Note: the PDK is modified. The flow below ran on ASAP7 with modified .lib files, in which the cells' delays, pin capacitances and power were randomly rescaled. The results are therefore not those of the original ASAP7. The other PDK files (.lef, .gds, wire RC) are unchanged.

--- config.mk ---
export PLATFORM = asap7
export DESIGN_NAME = counter_updown_monitor
export DESIGN_NICKNAME = d
export VERILOG_FILES = /design/src/rtl/counter_updown_monitor.sv
export SDC_FILE = /design/constraint.sdc
export NUM_CORES = 1
export LEC_CHECK = 0
export BC_NLDM_LIB_FILES = /design/modified/asap7sc7p5t_AO_RVT_FF_nldm_211120.lib /design/modified/asap7sc7p5t_INVBUF_RVT_FF_nldm_220122.lib /design/modified/asap7sc7p5t_OA_RVT_FF_nldm_211120.lib /design/modified/asap7sc7p5t_SIMPLE_RVT_FF_nldm_211120.lib /design/modified/asap7sc7p5t_SEQ_RVT_FF_nldm_220123.lib
export BUFFER_PORTS_ARGS = -buffer_cell BUFx2_ASAP7_75t_R
export CORE_ASPECT_RATIO = 1.25
export CORE_MARGIN = 1
export CORE_UTILIZATION = 45
export CORNER = BC
export DETAILED_ROUTE_END_ITERATION = 16
export PLACE_DENSITY_LB_ADDON = 0.15
export SLEW_MARGIN = 25
export SYNTH_ARGS = -nofsm -noshare
export SYNTH_HDL_FRONTEND = slang
export SYNTH_SLANG_ARGS = --single-unit
--- constraint.sdc ---
# times in ps, capacitances in fF
create_clock -name clk -period 190 [get_ports clk]
set_input_delay 38 -clock clk [delete_from_list [all_inputs] [get_ports clk]]
set_output_delay 38 -clock clk [all_outputs]
set_load 1 [all_outputs]
--- src/rtl/counter_updown_monitor.sv ---
// -----------------------------------------------------------------------------
// counter_updown_monitor
//
// In-line hardware checker for an up/down counter. It snoops the counter's
// control inputs and its count/carry outputs, steps a reference model in
// lock-step, and flags every cycle where the counter disagrees with the model.
// The first mismatch is captured (expected and actual count). Error and check
// counters saturate instead of wrapping.
//
// Optional feature (compile-time macro):
//   COUNTER_MON_STOP_ON_ERR_EN
//     defined   : the first mismatch moves TRACK to HALT. HALT freezes the
//                 model and all status, and only reset, clear or enable=0
//                 leave it.
//     undefined : HALT is unreachable; the monitor resyncs and keeps counting.
//
// Ports
//   clk           in   rising-edge clock
//   reset         in   synchronous active-high reset of the monitor only
//   enable        in   1 = checking active, 0 = IDLE
//   clear         in   synchronous clear of error status, re-enters SYNC
//   mon_reset_n   in   snooped counter reset_n
//   mon_load      in   snooped counter load
//   mon_in        in   snooped counter load data [WIDTH]
//   mon_up_down   in   snooped counter direction (1 = up)
//   mon_count_en  in   snooped counter count enable
//   mon_count     in   snooped counter count output [WIDTH]
//   mon_carry     in   snooped counter carry output
//   state         out  0 IDLE, 1 SYNC, 2 TRACK, 3 HALT
//   err_flag      out  sticky, set on first mismatch
//   err_count     out  mismatching cycles, saturating [ERR_CNT_W]
//   chk_count     out  cycles compared in TRACK, saturating [ERR_CNT_W]
//   first_exp     out  model count at first mismatch [WIDTH]
//   first_act     out  counter count at first mismatch [WIDTH]
// -----------------------------------------------------------------------------
module counter_updown_monitor #(
  parameter int WIDTH     = 8,
  parameter int ERR_CNT_W = 16
) (
  input  logic                 clk,
  input  logic                 reset,
  input  logic                 enable,
  input  logic                 clear,
  input  logic                 mon_reset_n,
  input  logic                 mon_load,
  input  logic [WIDTH-1:0]     mon_in,
  input  logic                 mon_up_down,
  input  logic                 mon_count_en,
  input  logic [WIDTH-1:0]     mon_count,
  input  logic                 mon_carry,
  output logic [1:0]           state,
  output logic                 err_flag,
  output logic [ERR_CNT_W-1:0] err_count,
  output logic [ERR_CNT_W-1:0] chk_count,
  output logic [WIDTH-1:0]     first_exp,
  output logic [WIDTH-1:0]     first_act
);

  typedef enum logic [1:0] {
    S_IDLE  = 2'd0,
    S_SYNC  = 2'd1,
    S_TRACK = 2'd2,
    S_HALT  = 2'd3
  } state_t;

  localparam logic [WIDTH-1:0]     CNT_ONE  = WIDTH'(1);
  localparam logic [WIDTH-1:0]     CNT_ONES = {WIDTH{1'b1}};
  localparam logic [ERR_CNT_W-1:0] ERR_ONE  = ERR_CNT_W'(1);

  state_t                 state_q, state_d;
  logic [WIDTH-1:0]       exp_q, exp_d;
  logic                   err_flag_q, err_flag_d;
  logic [ERR_CNT_W-1:0]   err_count_q, err_count_d;
  logic [ERR_CNT_W-1:0]   chk_count_q, chk_count_d;
  logic [WIDTH-1:0]       first_exp_q, first_exp_d;
  logic [WIDTH-1:0]       first_act_q, first_act_d;

  logic                   exp_carry;
  logic                   mismatch;
  logic [WIDTH-1:0]       nxt_count;
  logic [WIDTH-1:0]       nxt_exp;

  // One step of the counter as seen from its snooped controls, applied to an
  // arbitrary base value (either the model or the observed count).
  function automatic logic [WIDTH-1:0] step_fn(
    input logic [WIDTH-1:0] b,
    input logic             rst_n,
    input logic             ld,
    input logic [WIDTH-1:0] din,
    input logic             up,
    input logic             cen
  );
    if (!rst_n)   return '0;
    else if (ld)  return din;
    else if (cen) return up ? (b + CNT_ONE) : (b - CNT_ONE);
    return b;
  endfunction

  function automatic logic [ERR_CNT_W-1:0] sat_inc(input logic [ERR_CNT_W-1:0] v);
    return (&v) ? v : (v + ERR_ONE);
  endfunction

  always_comb begin
    exp_carry = mon_up_down ? (exp_q == CNT_ONES) : (exp_q == '0);
    mismatch  = (mon_count != exp_q) || (mon_carry != exp_carry);
    nxt_count = step_fn(mon_count, mon_reset_n, mon_load, mon_in, mon_up_down, mon_count_en);
    nxt_exp   = step_fn(exp_q,     mon_reset_n, mon_load, mon_in, mon_up_down, mon_count_en);
  end

  always_comb begin
    state_d     = state_q;
    exp_d       = exp_q;
    err_flag_d  = err_flag_q;
    err_count_d = err_count_q;
    chk_count_d = chk_count_q;
    first_exp_d = first_exp_q;
    first_act_d = first_act_q;

    if (clear) begin
      // Any mismatch seen in this cycle is dropped along with the old status.
      err_flag_d  = 1'b0;
      err_count_d = '0;
      chk_count_d = '0;
      first_exp_d = '0;
      first_act_d = '0;
      exp_d       = '0;
      state_d     = enable ? S_SYNC : S_IDLE;
    end else if (!enable) begin
      // Status is kept so it can be read out while checking is paused.
      exp_d   = '0;
      state_d = S_IDLE;
    end else begin
      case (state_q)
        S_IDLE: begin
          exp_d   = '0;
          state_d = S_SYNC;
        end
        S_SYNC: begin
          // Adopt whatever the counter shows now; checking starts next cycle.
          exp_d   = nxt_count;
          state_d = S_TRACK;
        end
        S_TRACK: begin
          if (!mon_reset_n) begin
            // Counter is being reset: its outputs are not meaningful yet.
            exp_d = '0;
          end else begin
            chk_count_d = sat_inc(chk_count_q);
            if (mismatch) begin
              err_flag_d  = 1'b1;
              err_count_d = sat_inc(err_count_q);
              if (!err_flag_q) begin
                first_exp_d = exp_q;
                first_act_d = mon_count;
              end
              // Resync to the observed value so a single jump counts once.
              exp_d = nxt_count;
`ifdef COUNTER_MON_STOP_ON_ERR_EN
              state_d = S_HALT;
`endif
            end else begin
              exp_d = nxt_exp;
            end
          end
        end
        S_HALT: begin
`ifdef COUNTER_MON_STOP_ON_ERR_EN
          // Everything frozen until clear, enable=0 or reset.
          state_d = S_HALT;
`else
          // Not reachable in this build; recover by resyncing.
          state_d = S_SYNC;
`endif
        end
      endcase
    end
  end

  always_ff @(posedge clk) begin
    if (reset) begin
      state_q     <= S_IDLE;
      exp_q       <= '0;
      err_flag_q  <= 1'b0;
      err_count_q <= '0;
      chk_count_q <= '0;
      first_exp_q <= '0;
      first_act_q <= '0;
    end else begin
      state_q     <= state_d;
      exp_q       <= exp_d;
      err_flag_q  <= err_flag_d;
      err_count_q <= err_count_d;
      chk_count_q <= chk_count_d;
      first_exp_q <= first_exp_d;
      first_act_q <= first_act_d;
    end
  end

  assign state     = state_q;
  assign err_flag  = err_flag_q;
  assign err_count = err_count_q;
  assign chk_count = chk_count_q;
  assign first_exp = first_exp_q;
  assign first_act = first_act_q;

endmodule
--- asap7_excerpts/config.mk ---
# Excerpt of asap7/config.mk
# A value set with ?= is a default, which the design's own settings replace.
export DONT_USE_CELLS          = *x1p*_ASAP7* *xp*_ASAP7*
export DONT_USE_CELLS          += SDF* ICG*
export IO_PLACER_H             ?= M4
export IO_PLACER_V             ?= M5
export MIN_ROUTING_LAYER       ?= M2
export MIN_CLK_ROUTING_LAYER   ?= M4
export MAX_ROUTING_LAYER       ?= M7
--- asap7_excerpts/tech.lef ---
# Excerpt of asap7/lef/asap7_tech_1x_201209.lef
LAYER M1
  TYPE ROUTING ;
  DIRECTION VERTICAL ;
  PITCH 0.036 ;
  WIDTH 0.018 ;
END M1
LAYER M2
  TYPE ROUTING ;
  DIRECTION HORIZONTAL ;
  WIDTH 0.018 ;
  PITCH 0.045 0.036 ;
END M2
LAYER M3
  TYPE ROUTING ;
  DIRECTION VERTICAL ;
  PITCH 0.036 ;
  WIDTH 0.018 ;
END M3
LAYER M4
  TYPE ROUTING ;
  DIRECTION HORIZONTAL ;
  PITCH 0.048 ;
  WIDTH 0.024 ;
END M4
LAYER M5
  TYPE ROUTING ;
  DIRECTION VERTICAL ;
  PITCH 0.048 ;
  WIDTH 0.024 ;
END M5
LAYER M6
  TYPE ROUTING ;
  DIRECTION HORIZONTAL ;
  PITCH 0.064 ;
  WIDTH 0.032 ;
END M6
LAYER M7
  TYPE ROUTING ;
  DIRECTION VERTICAL ;
  PITCH 0.064 ;
  WIDTH 0.032 ;
  TYPE ROUTING ;
  DIRECTION VERTICAL ;
END M7
# Excerpt of asap7/lef/asap7sc7p5t_28_R_1x_220121a.lef
SITE asap7sc7p5t
  CLASS CORE ;
  SIZE 0.054 BY 0.270 ;
END asap7sc7p5t
--- asap7_excerpts/setRC.tcl ---
# Excerpt of asap7/setRC.tcl
# kohm/um and fF/um, for estimates until the routed wires are extracted.
set_layer_rc -layer M2 -resistance 4.62311E-02 -capacitance 1.84542E-01
set_layer_rc -layer M3 -resistance 3.63251E-02 -capacitance 1.53955E-01
set_layer_rc -layer M4 -resistance 2.03083E-02 -capacitance 1.89434E-01
set_layer_rc -layer M5 -resistance 1.93005E-02 -capacitance 1.71593E-01
set_layer_rc -layer M6 -resistance 1.18619E-02 -capacitance 1.76146E-01
set_layer_rc -layer M7 -resistance 1.25311E-02 -capacitance 1.47030E-01
set_wire_rc -signal -resistance 3.23151E-02 -capacitance 1.73323E-01
set_wire_rc -clock -resistance 5.13971E-02 -capacitance 1.44549E-01
--- asap7_excerpts/modified/cells.lib ---
/* modified .lib: these are not the original PDK's values */
/* An excerpt, not the whole library; the values are the modified ones that the flow read. It holds,
   for a selection of cell families, the type with the most total area after synthesis of the first
   run. It also covers part of the worst setup path after synthesis of the first run. Delay tables
   are given for some arcs of that path, cut to the rows and columns near its slews and loads. Where
   several tables fit an arc's edges, the slowest sets its delay; tables that set no delay on this
   path are left out. The other tables are samples, cut to their first index points. All files have
   the units and conditions of the first. Other cells, attributes and tables are omitted. */
/* /design/modified/asap7sc7p5t_AO_RVT_FF_nldm_211120.lib (modified) */
library (asap7sc7p5t_AO_RVT_FF_nldm_211120) {
  delay_model : table_lookup;
  capacitive_load_unit (1,ff);
  leakage_power_unit : "1pW";
  time_unit : "1ps";
  voltage_unit : "1V";
  nom_voltage : 0.77;
  lu_table_template (delay_template_7x7_x1) {
    variable_1 : input_net_transition;
    variable_2 : total_output_net_capacitance;
  }
  cell (AO21x1_ASAP7_75t_R) {
    area : 0.08748;
    pin (Y) {
      direction : output;
      function : "(A1 * A2) + (B)";
      timing () {
        related_pin : "B";
        timing_sense : positive_unate;
        timing_type : combinational;
        when : "(!A1 * A2)";
        cell_fall (delay_template_7x7_x1) {
          index_1 ("5, 10, 20");
          index_2 ("0.72, 1.44, 2.88");
          values ( \
            "12.2884, 14.0785, 17.1883", \
            "13.2026, 14.994, 18.0946", \
            "14.9152, 16.7245, 19.8438" \
          );
        }
      }
    }
    pin (A1) {
      direction : input;
      capacitance : 0.700609;
    }
    pin (A2) {
      direction : input;
      capacitance : 0.716615;
    }
    pin (B) {
      direction : input;
      capacitance : 0.716943;
    }
  }
  cell (AOI21x1_ASAP7_75t_R) {
    area : 0.11664;
    leakage_power () {
      value : 34.7408;
    }
    pin (Y) {
      direction : output;
      function : "(!A1 * !B) + (!A2 * !B)";
    }
    pin (A1) {
      direction : input;
      capacitance : 1.40096;
    }
    pin (A2) {
      direction : input;
      capacitance : 1.23144;
    }
    pin (B) {
      direction : input;
      capacitance : 1.40303;
    }
  }
}
/* /design/modified/asap7sc7p5t_INVBUF_RVT_FF_nldm_220122.lib (modified) */
library (asap7sc7p5t_INVBUF_RVT_FF_nldm_211120) {
  lu_table_template (delay_template_7x7_x1) {
    variable_1 : input_net_transition;
    variable_2 : total_output_net_capacitance;
  }
  power_lut_template (power_template_7x7_x1) {
    variable_1 : input_transition_time;
    variable_2 : total_output_net_capacitance;
  }
  cell (BUFx2_ASAP7_75t_R) {
    area : 0.0729;
    leakage_power () {
      value : 56.5361;
    }
    pin (Y) {
      direction : output;
      function : "A";
      timing () {
        related_pin : "A";
        timing_sense : positive_unate;
        timing_type : combinational;
        cell_rise (delay_template_7x7_x1) {
          index_1 ("5, 10");
          index_2 ("5.76, 11.52");
          values ( \
            "15.7825, 22.1457", \
            "17.0441, 23.4062" \
          );
        }
      }
    }
    pin (A) {
      direction : input;
      capacitance : 0.577042;
    }
  }
  cell (INVx1_ASAP7_75t_R) {
    area : 0.04374;
    leakage_power () {
      value : 15.9819;
    }
    pin (Y) {
      direction : output;
      function : "!A";
      timing () {
        related_pin : "A";
        timing_sense : negative_unate;
        timing_type : combinational;
        cell_rise (delay_template_7x7_x1) {
          index_1 ("5, 10");
          index_2 ("0.72, 1.44");
          values ( \
            "4.58177, 6.32393", \
            "5.88563, 7.80744" \
          );
        }
      }
      internal_power () {
        related_pin : "A";
        rise_power (power_template_7x7_x1) {
          index_1 ("5, 10");
          index_2 ("0.72, 1.44, 2.88");
          values ( \
            "0.152992, 0.157567, 0.161322", \
            "0.147305, 0.150059, 0.152846" \
          );
        }
      }
    }
    pin (A) {
      direction : input;
      capacitance : 0.560647;
    }
  }
}
/* /design/modified/asap7sc7p5t_OA_RVT_FF_nldm_211120.lib (modified) */
library (asap7sc7p5t_OA_RVT_FF_nldm_211120) {
  lu_table_template (delay_template_7x7_x1) {
    variable_1 : input_net_transition;
    variable_2 : total_output_net_capacitance;
  }
  cell (OA211x2_ASAP7_75t_R) {
    area : 0.11664;
    leakage_power () {
      value : 48.3428;
    }
    pin (Y) {
      direction : output;
      function : "(A1 * B * C) + (A2 * B * C)";
      timing () {
        related_pin : "B";
        timing_sense : positive_unate;
        timing_type : combinational;
        when : "(A1 * !A2 * C)";
        cell_rise (delay_template_7x7_x1) {
          index_1 ("5, 10");
          index_2 ("1.44, 2.88, 5.76");
          values ( \
            "11.9912, 13.7154, 16.5814", \
            "12.6028, 14.3265, 17.1938" \
          );
        }
      }
    }
    pin (A1) {
      direction : input;
      capacitance : 0.606106;
    }
    pin (A2) {
      direction : input;
      capacitance : 0.638869;
    }
    pin (B) {
      direction : input;
      capacitance : 0.489459;
    }
    pin (C) {
      direction : input;
      capacitance : 0.500932;
    }
  }
}
/* /design/modified/asap7sc7p5t_SIMPLE_RVT_FF_nldm_211120.lib (modified) */
library (asap7sc7p5t_SIMPLE_RVT_FF_nldm_250407) {
  lu_table_template (delay_template_7x7) {
    variable_1 : input_net_transition;
    variable_2 : total_output_net_capacitance;
  }
  power_lut_template (power_template_7x7) {
    variable_1 : input_transition_time;
    variable_2 : total_output_net_capacitance;
  }
  cell (AND2x2_ASAP7_75t_R) {
    area : 0.08748;
    cell_leakage_power : 59.4032;
    leakage_power () {
      value : 59.4032;
    }
    pin (Y) {
      direction : output;
      function : "(A * B)";
    }
    pin (A) {
      direction : input;
      capacitance : 0.627735;
    }
    pin (B) {
      direction : input;
      capacitance : 0.640482;
    }
  }
  cell (AND3x4_ASAP7_75t_R) {
    area : 0.20412;
    pin (Y) {
      direction : output;
      function : "(A * B * C)";
      timing () {
        related_pin : "B";
        timing_sense : positive_unate;
        timing_type : combinational;
        cell_fall (delay_template_7x7) {
          index_1 ("5, 10");
          index_2 ("2.88, 5.76, 11.52");
          values ( \
            "17.3526, 19.6688, 23.4885", \
            "18.8982, 21.217, 25.0485" \
          );
        }
      }
    }
    pin (A) {
      direction : input;
      capacitance : 1.20464;
    }
    pin (B) {
      direction : input;
      capacitance : 1.15519;
    }
    pin (C) {
      direction : input;
      capacitance : 1.19457;
    }
  }
  cell (FAx1_ASAP7_75t_R) {
    area : 0.20412;
    cell_leakage_power : 62.5349;
    leakage_power () {
      value : 62.5349;
    }
    pin (CON) {
      direction : output;
      function : "(!A * !B) + (!A * !CI) + (!B * !CI)";
      timing () {
        related_pin : "A";
        timing_sense : negative_unate;
        timing_type : combinational;
        cell_rise (delay_template_7x7) {
          index_1 ("5, 10, 20");
          index_2 ("0.72, 1.44, 2.88");
          values ( \
            "12.3606, 15.6869, 22.2664", \
            "13.5524, 16.8898, 23.4889", \
            "15.7325, 19.0698, 25.6854" \
          );
        }
      }
    }
    pin (SN) {
      direction : output;
      function : "(A * B * !CI) + (A * !B * CI) + (!A * B * CI) + (!A * !B * !CI)";
    }
    pin (A) {
      direction : input;
      capacitance : 1.85938;
    }
    pin (B) {
      direction : input;
      capacitance : 2.0402;
    }
    pin (CI) {
      direction : input;
      capacitance : 1.50267;
    }
  }
  cell (NAND2x1_ASAP7_75t_R) {
    area : 0.08748;
    cell_leakage_power : 56.9578;
    leakage_power () {
      value : 56.9578;
    }
    pin (Y) {
      direction : output;
      function : "(!A) + (!B)";
      timing () {
        related_pin : "B";
        timing_sense : negative_unate;
        timing_type : combinational;
        cell_rise (delay_template_7x7) {
          index_1 ("5, 10");
          index_2 ("0.72, 1.44");
          values ( \
            "5.35746, 7.1484", \
            "6.71133, 8.5281" \
          );
        }
      }
    }
    pin (A) {
      direction : input;
      capacitance : 1.11135;
    }
    pin (B) {
      direction : input;
      capacitance : 1.11297;
    }
  }
  cell (NOR2x1_ASAP7_75t_R) {
    area : 0.08748;
    cell_leakage_power : 27.5237;
    leakage_power () {
      value : 27.5237;
    }
    pin (Y) {
      direction : output;
      function : "(!A * !B)";
      timing () {
        related_pin : "A";
        timing_sense : negative_unate;
        timing_type : combinational;
        cell_rise (delay_template_7x7) {
          index_1 ("5, 10, 20");
          index_2 ("0.72, 1.44, 2.88");
          values ( \
            "3.70679, 4.73882, 6.75734", \
            "4.37261, 5.43758, 7.4662", \
            "5.2304, 6.50014, 8.75426" \
          );
        }
      }
    }
    pin (A) {
      direction : input;
      capacitance : 0.980496;
    }
    pin (B) {
      direction : input;
      capacitance : 0.993771;
    }
  }
  cell (OR4x1_ASAP7_75t_R) {
    area : 0.10206;
    cell_leakage_power : 43.0228;
    leakage_power () {
      value : 43.0228;
    }
    pin (Y) {
      direction : output;
      function : "(A) + (B) + (C) + (D)";
      timing () {
        related_pin : "A";
        timing_sense : positive_unate;
        timing_type : combinational;
        cell_fall (delay_template_7x7) {
          index_1 ("5, 10");
          index_2 ("0.72, 1.44, 2.88");
          values ( \
            "15.1899, 17.2023, 20.4988", \
            "15.9244, 17.9395, 21.2286" \
          );
        }
      }
    }
    pin (A) {
      direction : input;
      capacitance : 0.794885;
    }
    pin (B) {
      direction : input;
      capacitance : 0.74251;
    }
    pin (C) {
      direction : input;
      capacitance : 0.740924;
    }
    pin (D) {
      direction : input;
      capacitance : 0.762836;
    }
  }
  cell (XNOR2x2_ASAP7_75t_R) {
    area : 0.16038;
    cell_leakage_power : 101.881;
    leakage_power () {
      value : 101.881;
    }
    pin (Y) {
      direction : output;
      function : "(A * B) + (!A * !B)";
      timing () {
        related_pin : "A";
        timing_sense : negative_unate;
        timing_type : combinational;
        when : "!B";
        cell_fall (delay_template_7x7) {
          index_1 ("10, 20, 40");
          index_2 ("1.44, 2.88");
          values ( \
            "15.7658, 17.3375", \
            "17.2224, 18.7873", \
            "19.1995, 20.7646" \
          );
        }
      }
      internal_power () {
        related_pin : "B";
        rise_power (power_template_7x7) {
          index_1 ("5, 10");
          index_2 ("1.44, 2.88, 5.76");
          values ( \
            "1.6272, 1.65288, 1.67467", \
            "1.61166, 1.6358, 1.65892" \
          );
        }
      }
    }
    pin (A) {
      direction : input;
      capacitance : 1.26622;
    }
    pin (B) {
      direction : input;
      capacitance : 1.18678;
    }
  }
}
/* /design/modified/asap7sc7p5t_SEQ_RVT_FF_nldm_220123.lib (modified) */
library (asap7sc7p5t_SEQ_RVT_FF_nldm_220123) {
  lu_table_template (delay_template_7x7) {
    variable_1 : input_net_transition;
    variable_2 : total_output_net_capacitance;
  }
  power_lut_template (passive_power_template_7x1) {
    variable_1 : input_transition_time;
  }
  cell (DFFHQNx1_ASAP7_75t_R) {
    area : 0.2916;
    leakage_power () {
      value : 88.9118;
    }
    pin (QN) {
      direction : output;
      function : "IQN";
      timing () {
        related_pin : "CLK";
        timing_sense : non_unate;
        timing_type : rising_edge;
        cell_rise (delay_template_7x7) {
          index_1 ("5, 10");
          index_2 ("0.72, 1.44, 2.88");
          values ( \
            "16.5399, 18.1722, 20.8411", \
            "17.3106, 18.9235, 21.5954" \
          );
        }
      }
    }
    pin (CLK) {
      direction : input;
      capacitance : 0.417608;
      internal_power () {
        when : "(!D * !QN)";
        fall_power (passive_power_template_7x1) {
          index_1 ("5, 10");
          values ( \
            "0.642345, 0.63716" \
          );
        }
      }
    }
    pin (D) {
      direction : input;
      capacitance : 0.49708;
    }
    ff (IQN,IQNN) {
      clocked_on : "CLK";
      next_state : "!D";
    }
  }
}
Results with the modified .lib:
# == The excerpt's cells in the synthesized netlist of the first run ==
# synth_cell_usage
cell,n,area_um2
DFFHQNx1,59,17.204
XNOR2x2,31,4.972
INVx1,70,3.062
OA211x2,24,2.799
NAND2x1,26,2.274
OR4x1,18,1.837
BUFx2,25,1.822
AND2x2,17,1.487
AOI21x1,11,1.283
AO21x1,12,1.050
NOR2x1,6,0.525
FAx1,2,0.408
AND3x4,1,0.204
other types (22),155,16.971
total,457,55.900

# == Slew, load and delay along the worst setup path after synthesis of the first run ==
# OpenSTA, ideal clock, no wires.
# synth_launch
kind,input to register
input_arrival_ps,38.0
# synth_arcs
cell,arc,edge_in_out,in_slew_ps,fanout,load_fF,cell_delay_ps
BUFx2,A -> Y,rise -> rise,0.0,10,8.24,17.3
XNOR2x2,A -> Y,rise -> fall,22.3,1,0.79,16.7
OR4x1,A -> Y,fall -> fall,4.3,1,0.68,15.0
OR5x1,A -> Y,fall -> fall,6.8,3,3.22,24.2
AO21x1,B -> Y,fall -> fall,17.0,1,1.33,15.9
BUFx6f,A -> Y,fall -> fall,8.4,10,8.65,13.0
AND3x4,B -> Y,fall -> fall,8.8,5,5.25,20.4
BUFx6f,A -> Y,fall -> fall,10.9,10,9.23,13.9
NAND2x1,B -> Y,fall -> rise,9.2,1,0.49,5.9
OA211x2,B -> Y,rise -> rise,9.3,1,0.50,11.4
# synth_path_end
arrival_ps,191.7
required_ps,182.7
path_slack_ps,-9.0

Results with the modified .lib:
==> key figures, run 1 <==
Global route
  • Congestion Overflow GR: 0
  • Vias in the first global route: 4076
  • Global-route wire length before repair: 1.88 mm
  • Largest net degree at the start of global routing: 27
  • Global Route Usage Sum: 8.54%

Worst hold path
  • Hold EP: chk_count[15]$_SDFFE_PP0P_
  • Worst Hold Depth: 1
  • Min-delay src: chk_count[15]$_SDFFE_PP0P_
  • Min-delay worst type: reg -> reg

Floorplan
  • Std-Cell Rows: 45
  • Width of the die: 12.0 µm
  • CORE AREA: 121 µm²
  • Initial core utilization: 46.3%
  • Die area: 173 µm²
  • Total I/O pin count: 76
  • Die Ht: 14.5 µm

Timing
  • Final Hold Viols: 0
  • Fmax: 5.44 GHz
  • Unrepaired setup endpoints after global routing: no
  • Worst Clk Skew: 2.21 ps
  • Max Slew Vio Count: 0
  • Worst-margin pin slew: 68.2 ps
  • Final Setup Violations: 0
  • Clock period minus worst slack: 184 ps
  • Relative slew margins: 78.7%
  • Tcrit/Tclk final: 96.7%
  • WHS: 20.0 ps

CTS
  • CTS sink cnt: 59
  • Clk root buf: BUFx4
  • Later-pin clock latency in the skew report: 37 ps
  • CTS buffer count: 9
  • Post-CTS resize count: 0
  • Clock slew at reported path FFs: 12 ps
  • Hold Buf Count CTS: 0
  • Post-CTS Setup Inserts: 0
  • Htree depth: 3
  • CTS tree: built
  • CTS Buffer Depth: 2

Yosys
  • Cell with the most instances after synthesis: INVx1
  • YS warnings: 1
  • Synth Area per Inst: 0.122 µm²
  • Synth Register Bits: 59
  • Area contributors post-synth: DFFHQNx1 31%, XNOR2x2 8.9%, INVx1 5.5%
  • Mapped Area: 55.9 µm²
  • Synth Net Count: 484
  • Post-synth top cells: 70 x INVx1, 59 x DFFHQNx1, 31 x XNOR2x2, 26 x NAND2x1, 26 x OA21x2
  • Ys async rst share: 0%
  • Unique masters post-synth: 35
  • Synthesized netlist cell count: 457
  • Area leader, netlist: DFFHQNx1
  • Main synth FF type: DFFHQNx1
  • Seq/Total Area, Yosys: 30.8%
  • Yosys top cell area share: 30.8%

Power
  • Max VDD drop: 5.27 mV
  • Power Dens Cells: 14100 mW/mm²
  • Lkg Pwr: 27.8 nW

Cells and area
  • Area of the multi-input gates: 32.5 µm²
  • Proportion of layout cells with a drive suffix above 1: 46.6%
  • N_diodes: 0
  • # fillers: 685
  • Area delta synth->final: 18.9%
  • Post-route insts no fill: 642
  • Sequential Area: 17.2 µm²
  • Fin nets: 574

Critical path
  • R2R Setup Slk: 6 ps
  • CP Capture Type: register
  • RR Endpoint: err_count[12]$_SDFFE_PP0P_
  • Worst reg2reg path depth: 8
  • Startpoint Class: register
  • CP Class: reg -> reg
  • RR Startpoint: exp_q[5]$_SDFFE_PP0P_
  • Arr. time, crit path: 215 ps
  • Critical path required time: 222 ps
  • Crit-path max FO: 6

Route
  • Routed WL: 1.17 mm
  • Via-per-instance ratio: 6.49
  • 1st-iter DRT viols: 117
  • WL/cell: 1.82 µm
  • Drt pass-1 iters: 4
  • Vias: 4168
  • Routed Antenna Nets: 0
  • Post-route DRC: 0

Placement
  • Placed Cells: 626
  • Port bufs: 75
  • HPWL Detailed: 944 µm
  • GPL Wtd Cong: 0.532

Outcome
  • Status: finished clean

Flow run
  • Max_cap viols: 0
==> final cells by class <==
| type | count | share of cell area (%) |
|---|---|---|
| multi-input combinational | 292 | 48.9 |
| sequential | 59 | 25.9 |
| timing repair buffer | 114 | 13.9 |
| inverter | 71 | 4.72 |
| tap | 90 | 3.95 |
| clock buffer | 13 | 2.30 |
| clock inverter | 3 | 0.307 |
==> cells by family after synthesis <==
group                      after synthesis  synth area share, %
buffers and inverters                  106                 11.0
DFF                                     59                 30.8
xor gates and xnor gates                35                 10.0
adders and majority gates                2                0.730
AOI/OAI and AO/OA                      102                 20.5
and+or+nand+nor                        153                 26.9
==> cell usage in the layout, fill, tap and decap left out, types with 9 or more instances in the layout <==
| master | count |
|---|---|
| AND4x1 | 11 |
| AO21x1 | 12 |
| BUFx4 | 9 |
| DFFHQNx1 | 59 |
| OA21x2 | 26 |
| BUFx2 | 75 |
| OR4x1 | 18 |
| AND2x2 | 17 |
| BUFx6f | 9 |
| AND3x1 | 15 |
| OA211x2 | 24 |
| NAND2x1 | 26 |
| XNOR2x2 | 31 |
| OR2x2 | 18 |
| BUFx3 | 33 |
| INVx1 | 70 |
| OAI21x1 | 16 |
| OR3x1 | 20 |
| AOI21x1 | 11 |
| OR5x1 | 9 |
==> state kept, by name, summed over array words and instances (netlist names) <==
register   flops
err_flag       1
state          2
first_act      8
err_count     16
chk_count     16
exp_q          8
first_exp      8
==> worst max-delay path: stages, from the launching register on <==
cell      delay (ps)
DFFHQNx1          27
OR4x1             20
OR5x1             26
NAND3x1           14
AO21x1            20
BUFx6f            14
AND5x2            25
AO21x1            12
AND3x2            18
==> worst max-delay path by stage <==
stage	startpoint	endpoint	cells after the start
after floorplan	mon_count[1]	first_exp[1]$_SDFFE_PP0P_	10
after global placement	mon_count[6]	err_count[3]$_SDFFE_PP0P_	10
after detailed placement	mon_count[6]	err_count[3]$_SDFFE_PP0P_	10
after CTS	exp_q[5]$_SDFFE_PP0P_	err_count[12]$_SDFFE_PP0P_	8
after global routing	exp_q[5]$_SDFFE_PP0P_	err_count[12]$_SDFFE_PP0P_	8
final	exp_q[5]$_SDFFE_PP0P_	err_count[12]$_SDFFE_PP0P_	8
==> layer usage <==
| layer | wire, µm | global-route usage, % |
|---|---|---|
| M2 | 424 | 17.2 |
| M7 | 0 | 0 |
| M4 | 82 | 2.40 |
| M3 | 621 | 18.6 |
| M5 | 38 | 3.04 |
| M6 | 0 | 0 |
==> stage by stage <==
step	util [%]	setup TNS, ps	power (mW)	setup slack, ps	cell area [µm²]
after global routing	55.0	0	0.962	2.12	66.5
after global placement	53.6	-2.26	0.587	-2.26	64.7
after detailed placement	53.6	-3.74	0.588	-2.91	64.7
after floorplan	-	0	0.555	0.194	56.2
final	55.0	0	0.939	6.27	66.5
after CTS	55.0	0	0.944	6.70	66.5
==> where the power goes <==
| group | total, mW | switching (mW) | internal, mW |
|---|---|---|---|
| Clock | 0.364 | 0.159 | 0.205 |
| Sequential | 0.416 | 0.00190 | 0.415 |
| Combinational | 0.158 | 0.0701 | 0.0880 |
Note: power is estimated with default switching activity, not from simulation.
==> run 2, diff against run 1 <==
--- a/config.mk
+++ b/config.mk
@@ -5,6 +5,7 @@
 export SDC_FILE = /design/constraint.sdc
 export NUM_CORES = 1
 export LEC_CHECK = 0
+export ABC_AREA = 1
 export BC_NLDM_LIB_FILES = /design/modified/asap7sc7p5t_AO_RVT_FF_nldm_211120.lib /design/modified/asap7sc7p5t_INVBUF_RVT_FF_nldm_220122.lib /design/modified/asap7sc7p5t_OA_RVT_FF_nldm_211120.lib /design/modified/asap7sc7p5t_SIMPLE_RVT_FF_nldm_211120.lib /design/modified/asap7sc7p5t_SEQ_RVT_FF_nldm_220123.lib
 export BUFFER_PORTS_ARGS = -buffer_cell BUFx2_ASAP7_75t_R
 export CORE_ASPECT_RATIO = 1.25
Results with the modified .lib:
==> run 2 against run 1 <==
Effect of this change: non-clock buffer count fell by 24; sequential share of layout area fell by 5.2 points; fmax rose by 13%; largest cell class unchanged; via count rose by 23%.
==> key figures, run 2 <==
Flow run
  • Max_cap viols: 0 (unchanged)

Route
  • Post-route DRC: 0 (unchanged)
  • 1st-iter DRT viols: 50 (-57%)
  • M3 WL: 808 µm (+30%)
  • Via-per-instance ratio: 6.25 (-3.8%)
  • Routed Antenna Nets: 0 (unchanged)
  • Vias: 5130 (+23%)
  • M4 wire len: 90 µm (+9.8%)
  • M2 wire length: 561 µm (+32%)
  • Routed WL: 1.52 mm (+30%)
  • WL/cell: 1.85 µm (+1.7%)
  • Drt pass-1 iters: 3 (-1)

Floorplan
  • Std-Cell Rows: 53 (+18%)
  • Initial core utilization: 45.6% (-0.71 points)
  • Die Ht: 16.4 µm (+14%)
  • Width of the die: 13.6 µm (+13%)
  • Total I/O pin count: 76 (unchanged)
  • Die area: 223 µm² (+29%)
  • CORE AREA: 165 µm² (+36%)

Timing
  • Max Slew Vio Count: 0 (unchanged)
  • Sum Neg Setup Slack: 0 ps (unchanged)
  • Fmax: 6.16 GHz (+13%)
  • Relative slew margins: 71.0% (-7.7 points)
  • WHS: 16.1 ps (-3.88 ps)
  • Final Setup Violations: 0 (unchanged)
  • Clock period minus worst slack: 162 ps (-21.3 ps)
  • Worst Clk Skew: 2.61 ps (+0.403 ps)
  • Worst-margin pin slew: 92.9 ps (+24.7 ps)
  • Tcrit/Tclk final: 85.5% (-11 points)
  • Final Hold Viols: 0 (unchanged)
  • Unrepaired setup endpoints after global routing: no

Power
  • Internal: 719 µW (+1.7%)
  • Power Dens Cells: 12000 mW/mm² (-15%)
  • Sw power: 284 µW (+23%)
  • Sw Ratio: 28.3% (+3.6 points)
  • Comb pwr share: 22.2% (+5.4 points)
  • Clock power frac: 36.3% (-2.5 points)
  • Part of the power in registers: 41.6% (-2.8 points)
  • Max VDD drop: 3.67 mV (-30%)
  • Lkg Pwr: 28.9 nW (+4.2%)

Yosys
  • Synth Register Bits: 59 (unchanged)
  • Area leader, netlist: DFFHQNx1
  • Seq/Total Area, Yosys: 22.9% (-7.9 points)
  • Post-synth top cells: 165 x NOR2x1, 80 x INVx1, 59 x DFFHQNx1, 52 x NOR3x1, 49 x OAI21x1
  • Yosys top cell area share: 22.9% (-7.9 points)
  • Mapped Area: 75.0 µm² (+34%)
  • Ys async rst share: 0% (unchanged)
  • Area contributors post-synth: DFFHQNx1 23%, NOR2x1 19%, NOR3x1 11%
  • Cell with the most instances after synthesis: NOR2x1
  • Synth Net Count: 664 (+37%)
  • YS warnings: 1 (unchanged)
  • Synthesized netlist cell count: 637 (+39%)
  • Synth Area per Inst: 0.118 µm² (-3.7%)
  • Main synth FF type: DFFHQNx1
  • Unique masters post-synth: 40 (+14%)

CTS
  • Clock slew at reported path FFs: 14 ps (+2 ps)
  • Clk root buf: BUFx4
  • Post-CTS resize count: 0 (unchanged)
  • CTS Buffer Depth: 2 (unchanged)
  • CTS tree: built
  • CTS buffer count: 9 (unchanged)
  • CTS sink cnt: 59 (unchanged)
  • Later-pin clock latency in the skew report: 37 ps (about the same)
  • Post-CTS Setup Inserts: 0 (unchanged)
  • Hold Buf Count CTS: 0 (unchanged)
  • Htree depth: 3 (unchanged)

Global route
  • Congestion Overflow GR: 0 (unchanged)
  • Vias in the first global route: 5151 (+26%)
  • Largest net degree at the start of global routing: 27 (unchanged)
  • Global-route wire length before repair: 2.45 mm (+31%)
  • Global Route Usage Sum: 8.71% (+0.17 points)

Critical path
  • Most Frequent Cell on Critical Path: NOR2x2
  • Crit-path max FO: 16 (+10)
  • Kind of cell adding the most delay to the critical path: simple AND/OR/NAND/NOR gates
  • Critical path buffer and inverter count: 2 (+1)
  • Cell Chain, Critical Path: INVx8, NOR2x2, NAND2x2, NOR3x1, NOR2x1, NOR2x1, OAI21x1, NAND2x2, NOR2x2, INVx8, NOR2x2, NOR2x2
  • Arr. time, crit path: 195 ps (-20 ps)
  • CP Class: reg -> reg
  • Max incr delay on CP: 32 ps (+5 ps)
  • Startpoint Class: register
  • CP Capture Type: register
  • Critical path required time: 223 ps (about the same)
  • Worst path slowest cell: DFFHQNx1

Cells and area
  • Area delta synth->final: 10.9%
  • N_diodes: 0 (unchanged)
  • Most frequent cells in the layout: 165 x NOR2x1, 81 x INVx1, 75 x BUFx2, 59 x DFFHQNx1, 52 x NOR3x1
  • Fin nets: 737 (+28%)
  • Proportion of layout cells with a drive suffix above 1: 32.3% (-14 points)
  • Util after Layout: 50.6% (-4.5 points)
  • Commonest non-fill, non-tap cell in the layout: NOR2x1

Placement
  • Port bufs: 75 (unchanged)
  • GPL Wtd Cong: 0.546 (+2.7%)
  • HPWL Detailed: 1.27 mm (+35%)

Worst hold path
  • Min-delay worst type: in -> reg

Outcome
  • Status: finished clean
==> run 2: path summary, 6_finish.rpt <==
| kind | endpoint | depth (start not counted) | start | slack (ps) |
|---|---|---|---|---|
| min | first_act[1]$_SDFFE_PP0P_ | 3 | mon_count[1] | 16 |
| min reg2reg | err_flag$_SDFFE_PP0P_ | 1 | err_flag$_SDFFE_PP0P_ | 20 |
| max reg2reg | first_exp[7]$_SDFFE_PP0P_ | 12 | exp_q[3]$_SDFFE_PP0P_ | 28 |
| max | first_exp[7]$_SDFFE_PP0P_ | 12 | exp_q[3]$_SDFFE_PP0P_ | 28 |
==> run 2: cell families after synthesis <==
logic type | synth area share, %
buffers and inverters | 12.5
DFF | 22.9
adders and majority gates | 0.544
and+or+nand+nor | 42.5
xor gates and xnor gates | 4.74
AOI/OAI and AO/OA | 16.8
==> run 2: routing by layer <==
metal	vias to the layer above	part of all wire (%)	GRT usage, %
M7	-	0	0
M5	0	3.7	2.60
M4	49	5.9	1.95
M6	0	0	0
M1	2112	-	-
M3	190	53	19.9
M2	2779	37	17.4
==> run 2: through the flow <==
stage,std cells,area [µm²],worst slack [ps],power (mW)
after floorplan,637,75.0,31.2,0.624
after global placement,805,81.5,17.6,0.652
after detailed placement,805,81.5,16.1,0.653
after CTS,821,83.3,32.3,1.01
after global routing,821,83.3,21.9,1.04
final,821,83.3,27.6,1.00
==> run 2: power by group through the flow <==
| stage | registers (mW) | clock network, mW | logic [mW] |
|---|---|---|---|
| global placement | 0.430 | 0 | 0.223 |
| finish | 0.417 | 0.364 | 0.222 |
| global route | 0.416 | 0.386 | 0.232 |
| detailed placement | 0.430 | 0 | 0.223 |
| CTS | 0.417 | 0.371 | 0.224 |
| floorplan | 0.428 | 0 | 0.196 |
==> run 2: worst reg2reg max path: cells and delay by family (launching register included) <==
kind                   cells  stage delay, ps
AO/OA/AOI/OAI              1              10
buffers and inverters      2              33
flip-flops                 1              32
AND/OR/NAND/NOR            9              84
==> run 2: final cells by class <==
type | instances | area (µm²)
tap | 106 | 3.09
timing repair buffer | 90 | 6.95
clock buffer | 13 | 1.53
multi-input combinational | 440 | 48.5
inverter | 110 | 5.79
fill | 948 | 81.3
sequential | 59 | 17.2
clock inverter | 3 | 0.204
==> run 3, diff against run 2 <==
--- a/config.mk
+++ b/config.mk
@@ -12,9 +12,11 @@
 export CORE_MARGIN = 1
 export CORE_UTILIZATION = 45
 export CORNER = BC
+export CTS_BUF_LIST = BUFx2_ASAP7_75t_R
 export DETAILED_ROUTE_END_ITERATION = 16
 export PLACE_DENSITY_LB_ADDON = 0.15
 export SLEW_MARGIN = 25
 export SYNTH_ARGS = -nofsm -noshare
 export SYNTH_HDL_FRONTEND = slang
 export SYNTH_SLANG_ARGS = --single-unit
+export TNS_END_PERCENT = 20
Results with the modified .lib:
==> run 3 against run 2 <==
Effect of this change: clock skew rose by 0.72 ps; die area did not move; register-to-register slack is essentially flat; sequential share of layout area up 0.16 points; largest cell class unchanged; sequential power barely moved.
==> key figures, run 3 (synthesized netlist as in run 2, its figures left out) <==
Placement
  • Port bufs: 75 (unchanged)
  • GPL Wtd Cong: 0.546 (unchanged)
  • Pre-CTS setup slack: 16.1 ps (unchanged)
  • HPWL Detailed: 1.27 mm (unchanged)
  • DP Area: 81.5 µm² (unchanged)

Timing
  • Unrepaired setup endpoints after global routing: no
  • Fmax: 6.18 GHz (+0.43%)
  • Max Slew Vio Count: 0 (unchanged)
  • Tcrit/Tclk final: 85.1% (-0.37 points)
  • Final Hold Viols: 0 (unchanged)
  • Worst Clk Skew: 3.33 ps (+0.718 ps)
  • Clock period minus worst slack: 162 ps (-0.699 ps)
  • Relative slew margins: 71.1% (+0.13 points)
  • Sum Neg Setup Slack: 0 ps (unchanged)
  • Worst-margin pin slew: 92.5 ps (-0.413 ps)
  • Final Setup Violations: 0 (unchanged)
  • Final WS setup: 28.3 ps (+0.699 ps)

Global route
  • Vias in the first global route: 5133 (-0.35%)
  • Global-route wire length before repair: 2.45 mm (-0.20%)
  • Congestion Overflow GR: 0 (unchanged)
  • Global Route Usage Sum: 8.73% (+0.023 points)
  • Largest net degree at the start of global routing: 27 (unchanged)

CTS
  • Clk root buf: BUFx2
  • CTS sink cnt: 59 (unchanged)
  • Htree depth: 3 (unchanged)
  • Post-CTS resize count: 0 (unchanged)
  • CTS tree: built
  • CTS Buffer Depth: 2 (unchanged)
  • Later-pin clock latency in the skew report: 36 ps (about the same)
  • CTS buffer count: 9 (unchanged)
  • Post-CTS Setup Inserts: 0 (unchanged)
  • Hold Buf Count CTS: 0 (unchanged)
  • Clock slew at reported path FFs: 19 ps (+5 ps)

Critical path
  • Max incr delay on CP: 32 ps (about the same)
  • Crit-path max FO: 12 (-4)
  • Arr. time, crit path: 193 ps (-3 ps)
  • CP Class: reg -> reg
  • Critical path required time: 221 ps (-2 ps)
  • Most Frequent Cell on Critical Path: NOR2x2
  • CP Capture Type: register
  • Worst path slowest cell: DFFHQNx1
  • Cell Chain, Critical Path: INVx8, NOR2x2, NAND2x2, NOR3x1, NOR2x1, NOR2x1, OAI21x1, NAND2x2, NOR2x2, BUFx6f, OAI21x1, NOR2x2
  • Startpoint Class: register
  • Critical path buffer and inverter count: 2 (unchanged)
  • Kind of cell adding the most delay to the critical path: simple AND/OR/NAND/NOR gates

Route
  • Routed Antenna Nets: 0 (unchanged)
  • Drt pass-1 iters: 3 (unchanged)
  • Post-route DRC: 0 (unchanged)
  • 1st-iter DRT viols: 54 (+8.0%)
  • Via-per-instance ratio: 6.22 (-0.43%)
  • WL/cell: 1.84 µm (-0.33%)
  • Routed WL: 1.51 mm (-0.33%)
  • Vias: 5108 (-0.43%)

Power
  • Max VDD drop: 2.92 mV (-20%)
  • Power Dens Cells: 10500 mW/mm² (-12%)
  • Lkg Pwr: 28.4 nW (-1.7%)
  • Power Total: 871 µW (-13%)

Flow run
  • Max_cap viols: 0 (unchanged)

Cells and area
  • Fin nets: 737 (unchanged)
  • Most frequent cells in the layout: 165 x NOR2x1, 84 x BUFx2, 81 x INVx1, 59 x DFFHQNx1, 52 x NOR3x1
  • Area delta synth->final: 10.1%
  • Commonest non-fill, non-tap cell in the layout: NOR2x1
  • Proportion of layout cells with a drive suffix above 1: 32.3% (unchanged)
  • Final instance area: 82.6 µm² (-0.77%)
  • N_diodes: 0 (unchanged)

Floorplan
  • CORE AREA: 165 µm² (unchanged)
  • Initial core utilization: 45.6% (unchanged)
  • Die Ht: 16.4 µm (unchanged)
  • Total I/O pin count: 76 (unchanged)
  • Die area: 223 µm² (unchanged)
  • Std-Cell Rows: 53 (unchanged)
  • Width of the die: 13.6 µm (unchanged)

Worst hold path
  • Min-delay worst type: in -> reg

Outcome
  • Status: finished clean
## run 3: changes by cell type in the layout (fill, tap and decap cells not counted), sizes merged
cell | previous run | this run
BUF | 103 | 99
INV | 113 | 117
## run 3: area by class of cell
type	instances	area, µm²
fill	949	82.0
multi-input combinational	440	48.5
sequential	59	17.2
timing repair buffer	90	6.95
inverter	110	5.79
tap	106	3.09
clock buffer	9	0.656
clock inverter	7	0.437
## run 3: tightest hold or removal path, delay by kind of cell
kind,cells,cell delay (ps)
buf+inv,1,13
simple gates,2,8
## run 3: final timing paths
path / start / end / slack [ps] / cells after the start
worst max register to register: exp_q[3]$_SDFFE_PP0P_ / first_exp[2]$_SDFFE_PP0P_ / 28 / 12
worst min-delay path: mon_count[1] / first_act[1]$_SDFFE_PP0P_ / 16 / 3
worst min register to register: err_flag$_SDFFE_PP0P_ / err_flag$_SDFFE_PP0P_ / 20 / 1
worst max-delay path: exp_q[3]$_SDFFE_PP0P_ / first_exp[2]$_SDFFE_PP0P_ / 28 / 12
## run 3: metal layers
| metal | part of all wire [%] | track usage, % | up-vias | wire [µm] |
|---|---|---|---|---|
| M3 | 53 | 19.9 | 193 | 803 |
| M6 | 0 | 0 | 0 | 0 |
| M4 | 6.0 | 2.33 | 49 | 90 |
| M7 | 0 | 0 | - | 0 |
| M5 | 3.7 | 2.48 | 0 | 56 |
| M2 | 37 | 17.3 | 2754 | 562 |
| M1 | - | - | 2112 | - |
## run 3: power by group
group | total [mW] | internal (mW) | switching (mW)
clock network | 0.235 | 0.0784 | 0.156
registers | 0.415 | 0.412 | 0.00231
logic | 0.222 | 0.0999 | 0.122
## run 3: through the flow
stage	cells	hold WS, ps	util (%)
floorplan	637	19.5	-
global placement	805	20.0	49.5
detailed placement	805	20.2	49.5
CTS	821	14.6	50.2
global route	821	12.3	50.2
finish	821	16.0	50.2
